--- config.mk ---
export PLATFORM = ihp-sg13g2
export DESIGN_NAME = memoria_dados_param
export DESIGN_NICKNAME = d
export VERILOG_FILES = /design/src/rtl/memoria_dados_param.sv
export SDC_FILE = /design/constraint.sdc
export NUM_CORES = 1
export LEC_CHECK = 0
export BUFFER_PORTS_ARGS = -buffer_cell sg13g2_buf_2
export CORE_MARGIN = 24
export CORE_UTILIZATION = 45
export DETAILED_ROUTE_END_ITERATION = 8
export PLACE_DENSITY = 0.65
export SYNTH_ARGS = -nofsm -noshare
export SYNTH_HDL_FRONTEND = slang
export SYNTH_SLANG_ARGS = --single-unit
export TNS_END_PERCENT = 30
--- constraint.sdc ---
create_clock -name clk -period 1.3 [get_ports clk]
set_input_delay 0 -clock clk [delete_from_list [all_inputs] [get_ports clk]]
set_output_delay 0 -clock clk [all_outputs]
set_load 0.1 [all_outputs]
--- src/rtl/memoria_dados_param.sv ---
// ---------------------------------------------------------------------------
// memoria_dados_param
// Parametrised data memory for the processor datapath.
// - Synchronous write, registered read (1-cycle latency) with a valid strobe.
// - Hardware clear sweep: after reset release, or on a clear command, every
//   word is written with zero, one word per clock, while "ocupado" is high.
//   Requests are ignored during the sweep.
// - Accesses with label >= PROFUNDIDADE never touch the array: writes are
//   dropped and reads return zero (still with dado_valido).
//
// Optional feature macro: MEMO_ERRO_EN
//   defined   -> "erro" pulses for one cycle on an accepted out-of-range access
//   undefined -> "erro" is tied to 0
//
// Ports:
//   clk          in   rising-edge clock
//   reset        in   asynchronous active-low reset
//   label        in   [LARGURA_END]  word address
//   dado         in   [LARGURA_DADO] write data
//   EscrMemo     in   write request
//   LerMemo      in   read request
//   limpar       in   clear request (single-cycle pulse is enough)
//   dadoEscrito  out  [LARGURA_DADO] registered read data
//   dado_valido  out  one-cycle strobe when dadoEscrito is updated by a read
//   ocupado      out  clear sweep in progress
//   erro         out  out-of-range access flag
// ---------------------------------------------------------------------------
module memoria_dados_param #(
    parameter int LARGURA_DADO = 8,
    parameter int LARGURA_END  = 8,
    parameter int PROFUNDIDADE = 24
) (
    input  logic                    clk,
    input  logic                    reset,
    input  logic [LARGURA_END-1:0]  label,
    input  logic [LARGURA_DADO-1:0] dado,
    input  logic                    EscrMemo,
    input  logic                    LerMemo,
    input  logic                    limpar,
    output logic [LARGURA_DADO-1:0] dadoEscrito,
    output logic                    dado_valido,
    output logic                    ocupado,
    output logic                    erro
);

    localparam int LARGURA_CNT = (PROFUNDIDADE > 1) ? $clog2(PROFUNDIDADE) : 1;
    localparam logic [LARGURA_CNT-1:0] ULTIMO = LARGURA_CNT'(PROFUNDIDADE - 1);
    localparam logic [LARGURA_END:0]   LIMITE = (LARGURA_END + 1)'(PROFUNDIDADE);

    typedef enum logic [0:0] {
        LIMPANDO = 1'b0,
        OCIOSO   = 1'b1
    } estado_t;

    estado_t                 r_estado;
    logic [LARGURA_CNT-1:0]  r_cnt;
    logic [LARGURA_DADO-1:0] r_memo [PROFUNDIDADE];
    logic [LARGURA_DADO-1:0] r_dado_lido;
    logic                    r_valido;
    logic                    r_ocupado;

    logic                    w_no_intervalo;
    logic [LARGURA_CNT-1:0]  w_idx;
    logic                    w_aceita;
    logic                    w_escreve;
    logic                    w_le;
    logic                    w_mem_we;
    logic [LARGURA_CNT-1:0]  w_mem_addr;
    logic [LARGURA_DADO-1:0] w_mem_wdata;
    logic [LARGURA_DADO-1:0] w_dado_lido;

    // Extra leading zero bit keeps the compare valid when PROFUNDIDADE == 2^LARGURA_END.
    assign w_no_intervalo = ({1'b0, label} < LIMITE);

    // Out-of-range labels are folded to 0 so the array is never indexed past its end.
    assign w_idx = w_no_intervalo ? label[LARGURA_CNT-1:0] : '0;

    // A request is accepted only when idle and not overridden by a clear.
    assign w_aceita  = (r_estado == OCIOSO) && !limpar;
    assign w_escreve = w_aceita && EscrMemo && w_no_intervalo;
    assign w_le      = w_aceita && LerMemo;

    // Old contents are sampled here before the write lands, giving read-before-write.
    assign w_dado_lido = w_no_intervalo ? r_memo[w_idx] : '0;

    // Single array write port, shared between the clear sweep and user writes.
    always_comb begin
        w_mem_we    = 1'b0;
        w_mem_addr  = '0;
        w_mem_wdata = '0;
        if (r_estado == LIMPANDO) begin
            w_mem_we    = 1'b1;
            w_mem_addr  = r_cnt;
            w_mem_wdata = '0;
        end else if (w_escreve) begin
            w_mem_we    = 1'b1;
            w_mem_addr  = w_idx;
            w_mem_wdata = dado;
        end else begin
            w_mem_we    = 1'b0;
            w_mem_addr  = '0;
            w_mem_wdata = '0;
        end
    end

    // Storage array; no reset, contents are cleared by the sweep instead.
    always_ff @(posedge clk) begin
        if (w_mem_we) begin
            r_memo[w_mem_addr] <= w_mem_wdata;
        end
    end

    // Control state machine with registered read data, valid strobe and busy flag.
    always_ff @(posedge clk or negedge reset) begin
        if (!reset) begin
            r_estado    <= LIMPANDO;
            r_cnt       <= '0;
            r_dado_lido <= '0;
            r_valido    <= 1'b0;
            r_ocupado   <= 1'b1;
        end else begin
            r_valido <= 1'b0;
            case (r_estado)
                LIMPANDO: begin
                    if (r_cnt == ULTIMO) begin
                        r_estado  <= OCIOSO;
                        r_ocupado <= 1'b0;
                        r_cnt     <= '0;
                    end else begin
                        r_cnt <= r_cnt + LARGURA_CNT'(1);
                    end
                end
                OCIOSO: begin
                    if (limpar) begin
                        r_estado  <= LIMPANDO;
                        r_cnt     <= '0;
                        r_ocupado <= 1'b1;
                    end else if (w_le) begin
                        r_dado_lido <= w_dado_lido;
                        r_valido    <= 1'b1;
                    end
                end
                default: begin
                    r_estado  <= LIMPANDO;
                    r_cnt     <= '0;
                    r_ocupado <= 1'b1;
                end
            endcase
        end
    end

    assign dadoEscrito = r_dado_lido;
    assign dado_valido = r_valido;
    assign ocupado     = r_ocupado;

`ifdef MEMO_ERRO_EN
    logic r_erro;

    // One-cycle flag for an accepted access whose label lies beyond the array.
    always_ff @(posedge clk or negedge reset) begin
        if (!reset) begin
            r_erro <= 1'b0;
        end else begin
            r_erro <= w_aceita && (EscrMemo || LerMemo) && !w_no_intervalo;
        end
    end

    assign erro = r_erro;
`else
    assign erro = 1'b0;
`endif

endmodule

==> results.json, run 1 <==
{
  "cts_htree_levels": 2,
  "violations_in_the_final_reports": "negative setup slack",
  "setup_repair_after_global_routing_missed_its_margin": "yes",
  "crit_top_cell": "sg13g2_buf_1",
  "cts_root_buf": "sg13g2_buf_8",
  "timing.hold.worst.class": "input port to flop",
  "hold-worst-slack_ns": 0.0753,
  "grt_usage": 0.0773,
  "multi_input_comb_area_um2": 7680,
  "p_sw_w": 0.00314,
  "die_height_um": 253,
  "global_route_wire_length_before_repair_um": 56900,
  "tritoncts": "done",
  "syn_inst_count": 906,
  "seq_area_frac_synth": 0.541,
  "final-hold-violation-count": 0,
  "antenna_cells_inserted": 0,
  "worst-path-buf-inv": 4,
  "detailedPlace.worstSlack_ns": -0.152,
  "timing_worst_slew_pin_value_ns": 0.304,
  "drt-vias-per-instance": 5.91,
  "setup_viol": 196,
  "area.sequential_um2": 10200,
  "period_share": 1.10,
  "finalWeightedCongestion": 0.498,
  "fmax_ghz": 0.699,
  "cts_made_buffers": 31,
  "comb_power_share": 0.149,
  "synth_largest_type_area_fraction": 0.541,
  "first_pass_iters": 5,
  "critical-path-top-delay-family": "simple AND/OR/NAND/NOR gates",
  "startpoint_kind_of_the_worst_setup_timing_path": "flop",
  "routed-via-count": 7336,
  "fillCellCount": 2048,
  "design_power_total_w": 0.0166,
  "chipWidth_um": 253,
  "synthesis.area_um2": 18800,
  "power_frac_clock": 0.315,
  "critical_path_required_ns": 1.48,
  "syn2layout_area_growth_pct": 24.6,
  "share_seq_of_total_power": 0.536,
  "route.final.wire_length_um": 37600,
  "clk-insertion-delay-late_ns": 0.31,
  "yosysMostFrequentCell": "sg13g2_mux2_1",
  "dr.first_iter.drc_count": 291,
  "final_net_count": 1263,
  "fanout_violations": 0,
  "timing.final.max_slew_violations": 0,
  "yosys-top-cells-area": "sg13g2_dfrbpq_1 54%, sg13g2_mux2_1 20%, sg13g2_o21ai_1 3.0%",
  "timing.clock.skew_ns": 0.0149,
  "power_density_nw_per_um2": 709,
  "remaining_drc_errors": 0,
  "detail-route-antenna-nets": 0,
  "cellLeakagePower_nw": 1280,
  "antenna_violations_before_repair": 0,
  "start_util": 0.460,
  "result_of_the_run": "complete, but fails checks",
  "synth_cell_count_leaders": "211 x sg13g2_mux2_1, 208 x sg13g2_dfrbpq_1, 63 x sg13g2_o21ai_1",
  "synthDominantAreaCellType": "sg13g2_dfrbpq_1",
  "crit_path_cell_trace": "nand3b_1 > buf_1 > nor3_2 > buf_2 > a21oi_2 > buf_1 > nor2b_2 > nand2_1 > buf_8 > mux2_1",
  "ys_seq_elements": 208,
  "peakVddDrop_v": 0.0125,
  "placeableCoreArea_um2": 41000,
  "place.detailed.hpwl_um": 28500,
  "routedWlPerCell_um": 30.3,
  "min_period_ns": 1.43,
  "rows": 53,
  "postSynthAreaPerCell_um2": 20.8,
  "ys.warnings.count": 1,
  "io_buffers": 30,
  "yosys.cell_types.count": 32,
  "die_area_um2": 63800,
  "internal_power_w": 0.0135,
  "crit_slowest_cell": "sg13g2_dfrbpq_2",
  "reg_clk_slew_reported_paths_ns": 0.03,
  "grt_max_degree": 9,
  "critical_path_type": "flop to flop",
  "setup.worst_path.end_class": "flop",
  "yosys_most_used_dff": "sg13g2_dfrbpq_1",
  "num_tap_cells": 0,
  "setup_slack_ns": -0.130,
  "cts.sinks": 208,
  "setup_total_negative_slack_ns": -14.33,
  "critPathMaxFanout": 8,
  "grt_pass1_vias": 7948,
  "power_switching_share": 0.189,
  "max-slew-margin-rel": 0.879,
  "final_layout_size_suffix_gt1_frac": 0.151,
  "crit_arrival_ns": 1.61,
  "remaining_overflow_grt": 0,
  "cts_max_path_buffers": 3,
  "cap_violations": 0,
  "critical-path-max-stage-delay_ns": 0.20,
  "io_pins": 32
}
[state kept, by name, indices dropped and copies added, names as in the netlist]
name,flops
r_cnt,5
r_memo,192
r_estado,1
dado_valido,1
dadoEscrito,8
ocupado,1
[power groups by stage]
stage               clock [W]  sequential (W)  combinational (W)
floorplan                   0         0.00895            0.00159
global placement            0         0.00899            0.00224
detailed placement          0         0.00899            0.00225
CTS                   0.00529         0.00892            0.00237
global route          0.00552         0.00893            0.00263
finish                0.00524         0.00892            0.00247
[area by class of cell]
cell class              instances  share of cell area
clock buffers                  33              0.0592
inverters                      24             0.00565
multi-input cells             573               0.327
flip-flops and latches        208               0.434
tie cells                     193              0.0597
repair buffers                211               0.114
[tightest hold or removal path: stages]
cell,delay (ns)
sg13g2_buf_2,0.07
sg13g2_buf_1,0.13
sg13g2_nand3b_1,0.10
sg13g2_o21ai_1,0.04
[kinds of logic (layout without fill, tap and decap cells)]
family | after synthesis | after routing | synth area share
muxes | 221 | 221 | 0.224
DFF | 208 | 208 | 0.541
and+or+nand+nor | 202 | 202 | 0.0986
AOI/OAI and AO/OA | 147 | 147 | 0.0785
buffers and inverters | 123 | 268 | 0.0549
xor gates and xnor gates | 3 | 3 | 0.00231
other | 2 | 193 | 0.000771
[per-stage QoR]
stage	instance area [um2]	util	instances
floorplan	20200	-	1097
detailed placement	21800	0.532	1197
global placement	21800	0.532	1196
global route	23500	0.573	1242
CTS	23400	0.571	1241
finish	23500	0.573	1242
[cell usage in the layout, fill, tap and decap left out, types with 12 or more instances in the layout]
cell and instances:
sg13g2_mux2_1 211, sg13g2_dfrbpq_1 207, sg13g2_tiehi 192, sg13g2_buf_1 84
sg13g2_o21ai_1 63, sg13g2_buf_8 58, sg13g2_buf_2 56, sg13g2_a22oi_1 37
sg13g2_nand2b_1 33, sg13g2_and2_1 29, sg13g2_buf_16 29, sg13g2_a21oi_1 28
sg13g2_nand2_1 26, sg13g2_inv_1 23, sg13g2_nor2_1 23, sg13g2_or2_1 18
sg13g2_buf_4 15, sg13g2_nor3_1 12
[path summary, 6_finish.rpt]
kind | startpoint | end | slack (ns) | depth (start not counted)
max | r_estado | r_memo[2][7] | -0.13 | 10
max in group asynchronous | reset | dadoEscrito[7] | 0.74 | 3
min reg2reg | ocupado | ocupado | 0.31 | 2
min | limpar | r_cnt[4] | 0.08 | 4
max reg2reg | r_estado | r_memo[2][7] | -0.13 | 10
min in group asynchronous | reset | r_estado | 0.24 | 2
[metal layers]
layer   routed length, um  GRT usage
Metal2              19000      0.183
Metal3              17600      0.131
Metal4                971          0
Metal5                  0          0
[what timing repair did]
action / 4_1_cts / 5_1_grt
setup endpoints to repair: 199 / 199
pin swaps: 15 / 20
hold buffers: 2 / 0
endpoints found under the hold margin: 2 / 0
gates resized for setup: 21 / 17
setup buffers: 9 / 1
Power figures use the tool's default switching activity.
==> run 2: changes to the inputs <==
--- a/config.mk
+++ b/config.mk
@@ -7,9 +7,9 @@
 export LEC_CHECK = 0
 export BUFFER_PORTS_ARGS = -buffer_cell sg13g2_buf_2
 export CORE_MARGIN = 24
-export CORE_UTILIZATION = 45
+export CORE_UTILIZATION = 55
 export DETAILED_ROUTE_END_ITERATION = 8
-export PLACE_DENSITY = 0.65
+export PLACE_DENSITY = 0.78
 export SYNTH_ARGS = -nofsm -noshare
 export SYNTH_HDL_FRONTEND = slang
 export SYNTH_SLANG_ARGS = --single-unit
==> results.json, run 2 (synthesized netlist as in run 1, its figures left out) <==
{
  "die_height_um": 233,
  "rows": 48,
  "tritoncts": "done",
  "grt_pass1_vias": 7815,
  "fmax_ghz": 0.705,
  "cts_made_buffers": 31,
  "cts.sinks": 208,
  "routedWlPerCell_um": 30.7,
  "placeableCoreArea_um2": 33500,
  "dr.first_iter.drc_count": 483,
  "io_buffers": 30,
  "min_period_ns": 1.42,
  "violations_in_the_final_reports": "negative setup slack",
  "die_area_um2": 54300,
  "max-slew-margin-rel": 0.907,
  "setup_slack_ns": -0.118,
  "cts_htree_levels": 2,
  "critPathMaxFanout": 8,
  "final_layout_size_suffix_gt1_frac": 0.161,
  "final_common_cell": "sg13g2_mux2_1",
  "registers.top_by_ff_count": "r_memo",
  "critical-path-max-stage-delay_ns": 0.19,
  "timing.hold.worst.class": "input port to flop",
  "crit_top_cell": "sg13g2_buf_8",
  "fillCellCount": 1434,
  "setup_viol": 198,
  "largest_register_ff_count": 192,
  "fanout_violations": 0,
  "cap_violations": 0,
  "first_pass_iters": 5,
  "setup.worst_path.end_class": "flop",
  "start_util": 0.561,
  "timing.clock.skew_ns": 0.0123,
  "syn2layout_area_growth_pct": 24.7,
  "cts_root_buf": "sg13g2_buf_8",
  "clk-insertion-delay-late_ns": 0.31,
  "antenna_cells_inserted": 0,
  "remaining_drc_errors": 0,
  "startpoint_kind_of_the_worst_setup_timing_path": "flop",
  "design_power_total_w": 0.0167,
  "cellLeakagePower_nw": 818,
  "peakVddDrop_v": 0.0190,
  "timing_worst_slew_pin_value_ns": 0.234,
  "most-common-layout-cells": "211 x sg13g2_mux2_1, 207 x sg13g2_dfrbpq_1, 192 x sg13g2_tiehi",
  "postLayoutCellArea_um2": 23500,
  "route.final.wire_length_um": 37900,
  "power_density_nw_per_um2": 710,
  "antenna_violations_before_repair": 0,
  "grt_max_degree": 9,
  "setup_repair_after_global_routing_missed_its_margin": "yes",
  "routed-via-count": 7492,
  "critical_path_required_ns": 1.49,
  "remaining_overflow_grt": 0,
  "crit_path_cell_trace": "nand3b_1 > nor3_2 > buf_8 > buf_1 > buf_8 > a22oi_1 > buf_2 > nand2b_1 > buf_8 > mux2_1",
  "post_placement_cell_area_um2": 21700,
  "final_net_count": 1254,
  "detail-route-antenna-nets": 0,
  "global_route_wire_length_before_repair_um": 57000,
  "crit_slowest_cell": "sg13g2_dfrbpq_2",
  "cts_max_path_buffers": 3,
  "crit_arrival_ns": 1.61,
  "timing.final.max_slew_violations": 0,
  "reg_clk_slew_reported_paths_ns": 0.03,
  "finalWeightedCongestion": 0.512,
  "critical_path_type": "flop to flop",
  "num_tap_cells": 0,
  "place.detailed.hpwl_um": 28200,
  "chipWidth_um": 233,
  "grt_usage": 0.0911,
  "drt-vias-per-instance": 6.08,
  "result_of_the_run": "complete, but fails checks",
  "io_pins": 32,
  "final-hold-violation-count": 0,
  "period_share": 1.09
}
run 2: changes by cell type in the layout (fill, tap and decap cells not counted), moves of 3 or more:
cell | before | now
sg13g2_buf_16 | 29 | 32
sg13g2_buf_1 | 84 | 72
sg13g2_buf_8 | 58 | 55
sg13g2_and2_1 | 29 | 24
sg13g2_and2_2 | 3 | 8
sg13g2_buf_2 | 56 | 60
run 2: final timing paths:
kind / from / endpoint / slack (ns) / cells after the start
worst min-delay path: dado[7] / r_memo[3][7] / 0.02 / 3
min in group asynchronous: reset / r_cnt[0] / 0.28 / 2
worst max-delay path: r_estado / r_memo[3][7] / -0.12 / 10
max in group asynchronous: reset / dadoEscrito[0] / 0.72 / 3
worst min register to register: ocupado / ocupado / 0.31 / 2
worst max register to register: r_estado / r_memo[3][7] / -0.12 / 10
run 2: timing repair:
| action | 4_1_cts | 5_1_grt |
|---|---|---|
| hold buffers | 1 | 0 |
| endpoints found under the hold margin | 4 | 0 |
| resized for setup | 41 | 15 |
| setup buffers | 9 | 1 |
| setup endpoints to repair | 199 | 200 |
| pin swaps | 14 | 8 |
run 2: metrics by stage:
| step | util | setup TNS, ns | setup WS (ns) | hold WS [ns] | instances |
|---|---|---|---|---|---|
| 2_1_floorplan | - | -0.367 | -0.0146 | 0.0970 | 1097 |
| 3_3_place_gp | 0.647 | -9.50 | -0.140 | 0.213 | 1189 |
| 3_5_place_dp | 0.647 | -27.91 | -0.201 | 0.215 | 1189 |
| 4_1_cts | 0.698 | -8.51 | -0.0957 | 0.00973 | 1232 |
| 5_1_grt | 0.700 | -28.32 | -0.200 | 0.00114 | 1233 |
| 6_report | 0.700 | -15.46 | -0.118 | 0.0223 | 1233 |
run 2: layout make-up:
type                       instances  area, um2  area share
timing repair buffer             202       2660       0.113
clock buffer                      33       1390      0.0591
tie                              193       1400      0.0596
sequential                       208      10200       0.434
inverter                          24        132     0.00564
multi-input combinational        573       7710       0.328
run 2: per-layer routing:
layer	vias up	global-route usage	routed length [um]
Metal2	3475	0.218	19200
Metal4	7	0	1260
Metal5	-	0	62
Metal1	3806	-	-
Metal3	204	0.153	17400
run 2: power breakdown:
| part | internal, W | switching [W] |
|---|---|---|
| registers | 0.00884 | 0.0000755 |
| logic | 0.00130 | 0.00126 |
| clock network | 0.00339 | 0.00181 |
run 2: critical path: cells and delay by family, from the launching register on:
family                 cells  cell delay (ns)
AOI/OAI and AO/OA          1             0.09
muxes                      1             0.16
and+or+nand+nor            3             0.35
DFF                        1             0.19
buffers and inverters      5             0.50
==> run 3: changes to the inputs <==
--- a/config.mk
+++ b/config.mk
@@ -5,11 +5,12 @@
 export SDC_FILE = /design/constraint.sdc
 export NUM_CORES = 1
 export LEC_CHECK = 0
+export ABC_AREA = 1
 export BUFFER_PORTS_ARGS = -buffer_cell sg13g2_buf_2
 export CORE_MARGIN = 24
-export CORE_UTILIZATION = 55
+export CORE_UTILIZATION = 50
 export DETAILED_ROUTE_END_ITERATION = 8
-export PLACE_DENSITY = 0.78
+export PLACE_DENSITY = 0.71
 export SYNTH_ARGS = -nofsm -noshare
 export SYNTH_HDL_FRONTEND = slang
 export SYNTH_SLANG_ARGS = --single-unit
==> results.json, run 3 <==
{
  "period_share": 1.11,
  "share_seq_of_total_power": 0.519,
  "yosys-top-cells-area": "sg13g2_dfrbpq_1 53%, sg13g2_o21ai_1 12%, sg13g2_nand2_1 11%",
  "start_util": 0.517,
  "finalNonFillerCells": 1670,
  "cts_htree_levels": 2,
  "die_area_um2": 59200,
  "detailedPlace.worstSlack_ns": -0.252,
  "syn_inst_count": 1252,
  "cts_made_buffers": 31,
  "setup_viol": 191,
  "final_layout_size_suffix_gt1_frac": 0.167,
  "place.detailed.hpwl_um": 32900,
  "antenna_violations_before_repair": 0,
  "ys.warnings.count": 1,
  "synthDominantAreaCellType": "sg13g2_dfrbpq_1",
  "detail-route-antenna-nets": 0,
  "cts.sinks": 208,
  "result_of_the_run": "complete, but fails checks",
  "synth_largest_type_area_fraction": 0.535,
  "setup.worst_path.end_class": "flop",
  "synthesis.area_um2": 19100,
  "power_frac_clock": 0.301,
  "grt_pass1_vias": 9602,
  "cellLeakagePower_nw": 921,
  "violations_in_the_final_reports": "negative setup slack",
  "yosysMostFrequentCell": "sg13g2_nand2_1",
  "final-hold-violation-count": 0,
  "global_route_wire_length_before_repair_um": 65500,
  "io_pins": 32,
  "most-common-layout-cells": "281 x sg13g2_nand2_1, 243 x sg13g2_o21ai_1, 207 x sg13g2_dfrbpq_1",
  "drt-vias-per-instance": 5.67,
  "routed-via-count": 9469,
  "critical_path_required_ns": 1.46,
  "critical_path_type": "flop to flop",
  "comb_power_share": 0.180,
  "design_power_total_w": 0.0174,
  "cap_violations": 0,
  "peakVddDrop_v": 0.0177,
  "final_net_count": 1691,
  "registers.top_by_ff_count": "r_memo",
  "cts_root_buf": "sg13g2_buf_8",
  "critPathMaxFanout": 8,
  "postSynthAreaPerCell_um2": 15.2,
  "remaining_overflow_grt": 0,
  "startpoint_kind_of_the_worst_setup_timing_path": "flop",
  "remaining_drc_errors": 0,
  "timing.hold.worst.class": "input port to flop",
  "synth_cell_count_leaders": "295 x sg13g2_nand2_1, 243 x sg13g2_o21ai_1, 208 x sg13g2_dfrbpq_1",
  "power_switching_share": 0.217,
  "io_buffers": 30,
  "dr_wl_metal3_um": 19200,
  "chipWidth_um": 243,
  "dr.first_iter.drc_count": 661,
  "seq_area_frac_synth": 0.535,
  "die_height_um": 243,
  "timing.clock.skew_ns": 0.0133,
  "detailroute.wirelength.metal4_um": 1540,
  "setup_repair_after_global_routing_missed_its_margin": "yes",
  "fanout_violations": 0,
  "rows": 50,
  "timing.final.max_slew_violations": 0,
  "clk-insertion-delay-late_ns": 0.31,
  "internal_power_w": 0.0137,
  "num_tap_cells": 0,
  "fmax_ghz": 0.691,
  "min_period_ns": 1.45,
  "power_density_nw_per_um2": 709,
  "timing_worst_slew_pin_value_ns": 0.254,
  "grt_max_degree": 9,
  "routedWlPerCell_um": 25.5,
  "setup_slack_ns": -0.147,
  "max-slew-margin-rel": 0.899,
  "post-place-cells": 1616,
  "fillCellCount": 1812,
  "grt_usage": 0.0948,
  "syn2layout_area_growth_pct": 29.1,
  "p_sw_w": 0.00379,
  "cts_max_path_buffers": 3,
  "first_pass_iters": 5,
  "wire_length_on_metal2_um": 21700,
  "ys_seq_elements": 208,
  "route.final.wire_length_um": 42500,
  "yosys_most_used_dff": "sg13g2_dfrbpq_1",
  "largest_register_ff_count": 192,
  "final_common_cell": "sg13g2_nand2_1",
  "yosys.cell_types.count": 29,
  "placeableCoreArea_um2": 36800,
  "finalWeightedCongestion": 0.497,
  "antenna_cells_inserted": 0,
  "crit_arrival_ns": 1.61,
  "tritoncts": "done",
  "reg_clk_slew_reported_paths_ns": 0.03
}
## run 3: changes by cell type after synthesis, sizes merged, moves of 10 or more
cell | before | now
mux2 | 211 | 0
nand3 | 5 | 63
o21ai | 63 | 243
nand4 | 10 | 21
nand2 | 32 | 322
mux4 | 10 | 0
a21oi | 30 | 55
or2 | 18 | 0
a22oi | 37 | 4
nor2 | 26 | 69
and2 | 32 | 8
inv | 24 | 65
nor3 | 15 | 26
nand2b | 37 | 69
## run 3: path summary, 6_finish.rpt
| check | startpoint | end | slack, ns | cells after the start |
|---|---|---|---|---|
| max | r_estado | r_memo[23][5] | -0.15 | 11 |
| min | dado[2] | r_memo[6][2] | 0.03 | 4 |
| max reg2reg | r_estado | r_memo[23][5] | -0.15 | 11 |
| min reg2reg | r_memo[6][0] | r_memo[6][0] | 0.28 | 2 |
| max in group asynchronous | reset | r_cnt[2] | 0.67 | 3 |
| min in group asynchronous | reset | r_estado | 0.32 | 2 |
## run 3: layer usage
layer,track usage,part of all wire
Metal2,0.230,0.51
Metal3,0.156,0.45
Metal4,0.000589,0.036
Metal5,0,0.00061
## run 3: per-stage QoR
| stage | setup TNS (ns) | area (um2) | util | hold slack, ns |
|---|---|---|---|---|
| floorplan | -3.76 | 20500 | - | 0.0970 |
| global placement | -15.54 | 22700 | 0.617 | 0.255 |
| detailed placement | -24.40 | 22700 | 0.617 | 0.250 |
| CTS | -6.66 | 24500 | 0.664 | 0.00395 |
| global route | -27.43 | 24600 | 0.668 | 0.00724 |
| finish | -15.21 | 24600 | 0.668 | 0.0299 |
## run 3: cell families (layout without fill, tap and decap cells)
group | after synthesis | in the layout | synth area share
AND/OR/NAND/NOR | 583 | 583 | 0.251
buffers and inverters | 156 | 383 | 0.0684
AO/OA/AOI/OAI | 303 | 303 | 0.145
other | 2 | 193 | 0.000762
flip-flops | 208 | 208 | 0.535
## run 3: layout make-up
cell class	count	area, um2	area share
inverters	65	386	0.0157
multi-input cells	886	7610	0.309
tie cells	193	1400	0.0569
flip-flops and latches	208	10200	0.414
clock buffers	33	1390	0.0564
repair buffers	285	3620	0.147
## run 3: timing repair
| item | 4_1_cts | 5_1_grt |
|---|---|---|
| gates resized for setup | 27 | 25 |
| endpoints found under the hold margin | 10 | 0 |
| setup buffers | 15 | 3 |
| endpoints found under the setup margin | 191 | 200 |
| pin swaps | 30 | 8 |
| hold buffers | 3 | 0 |
## run 3: power by group through the flow
stage               Clock, W  Sequential, W  Combinational (W)
global placement           0        0.00913            0.00272
finish               0.00525        0.00906            0.00313
CTS                  0.00527        0.00906            0.00300
global route         0.00550        0.00906            0.00335
floorplan                  0        0.00917            0.00158
detailed placement         0        0.00913            0.00277
## run 3: critical path, cell delays in order (launching register included)
cell	delay (ns)
sg13g2_dfrbpq_2	0.21
sg13g2_inv_8	0.03
sg13g2_nor2_2	0.06
sg13g2_nand2_2	0.07
sg13g2_nor2_2	0.08
sg13g2_buf_2	0.10
sg13g2_a22oi_1	0.15
sg13g2_nor2_2	0.15
sg13g2_buf_8	0.12
sg13g2_nand2_2	0.11
sg13g2_buf_8	0.12
sg13g2_o21ai_1	0.10
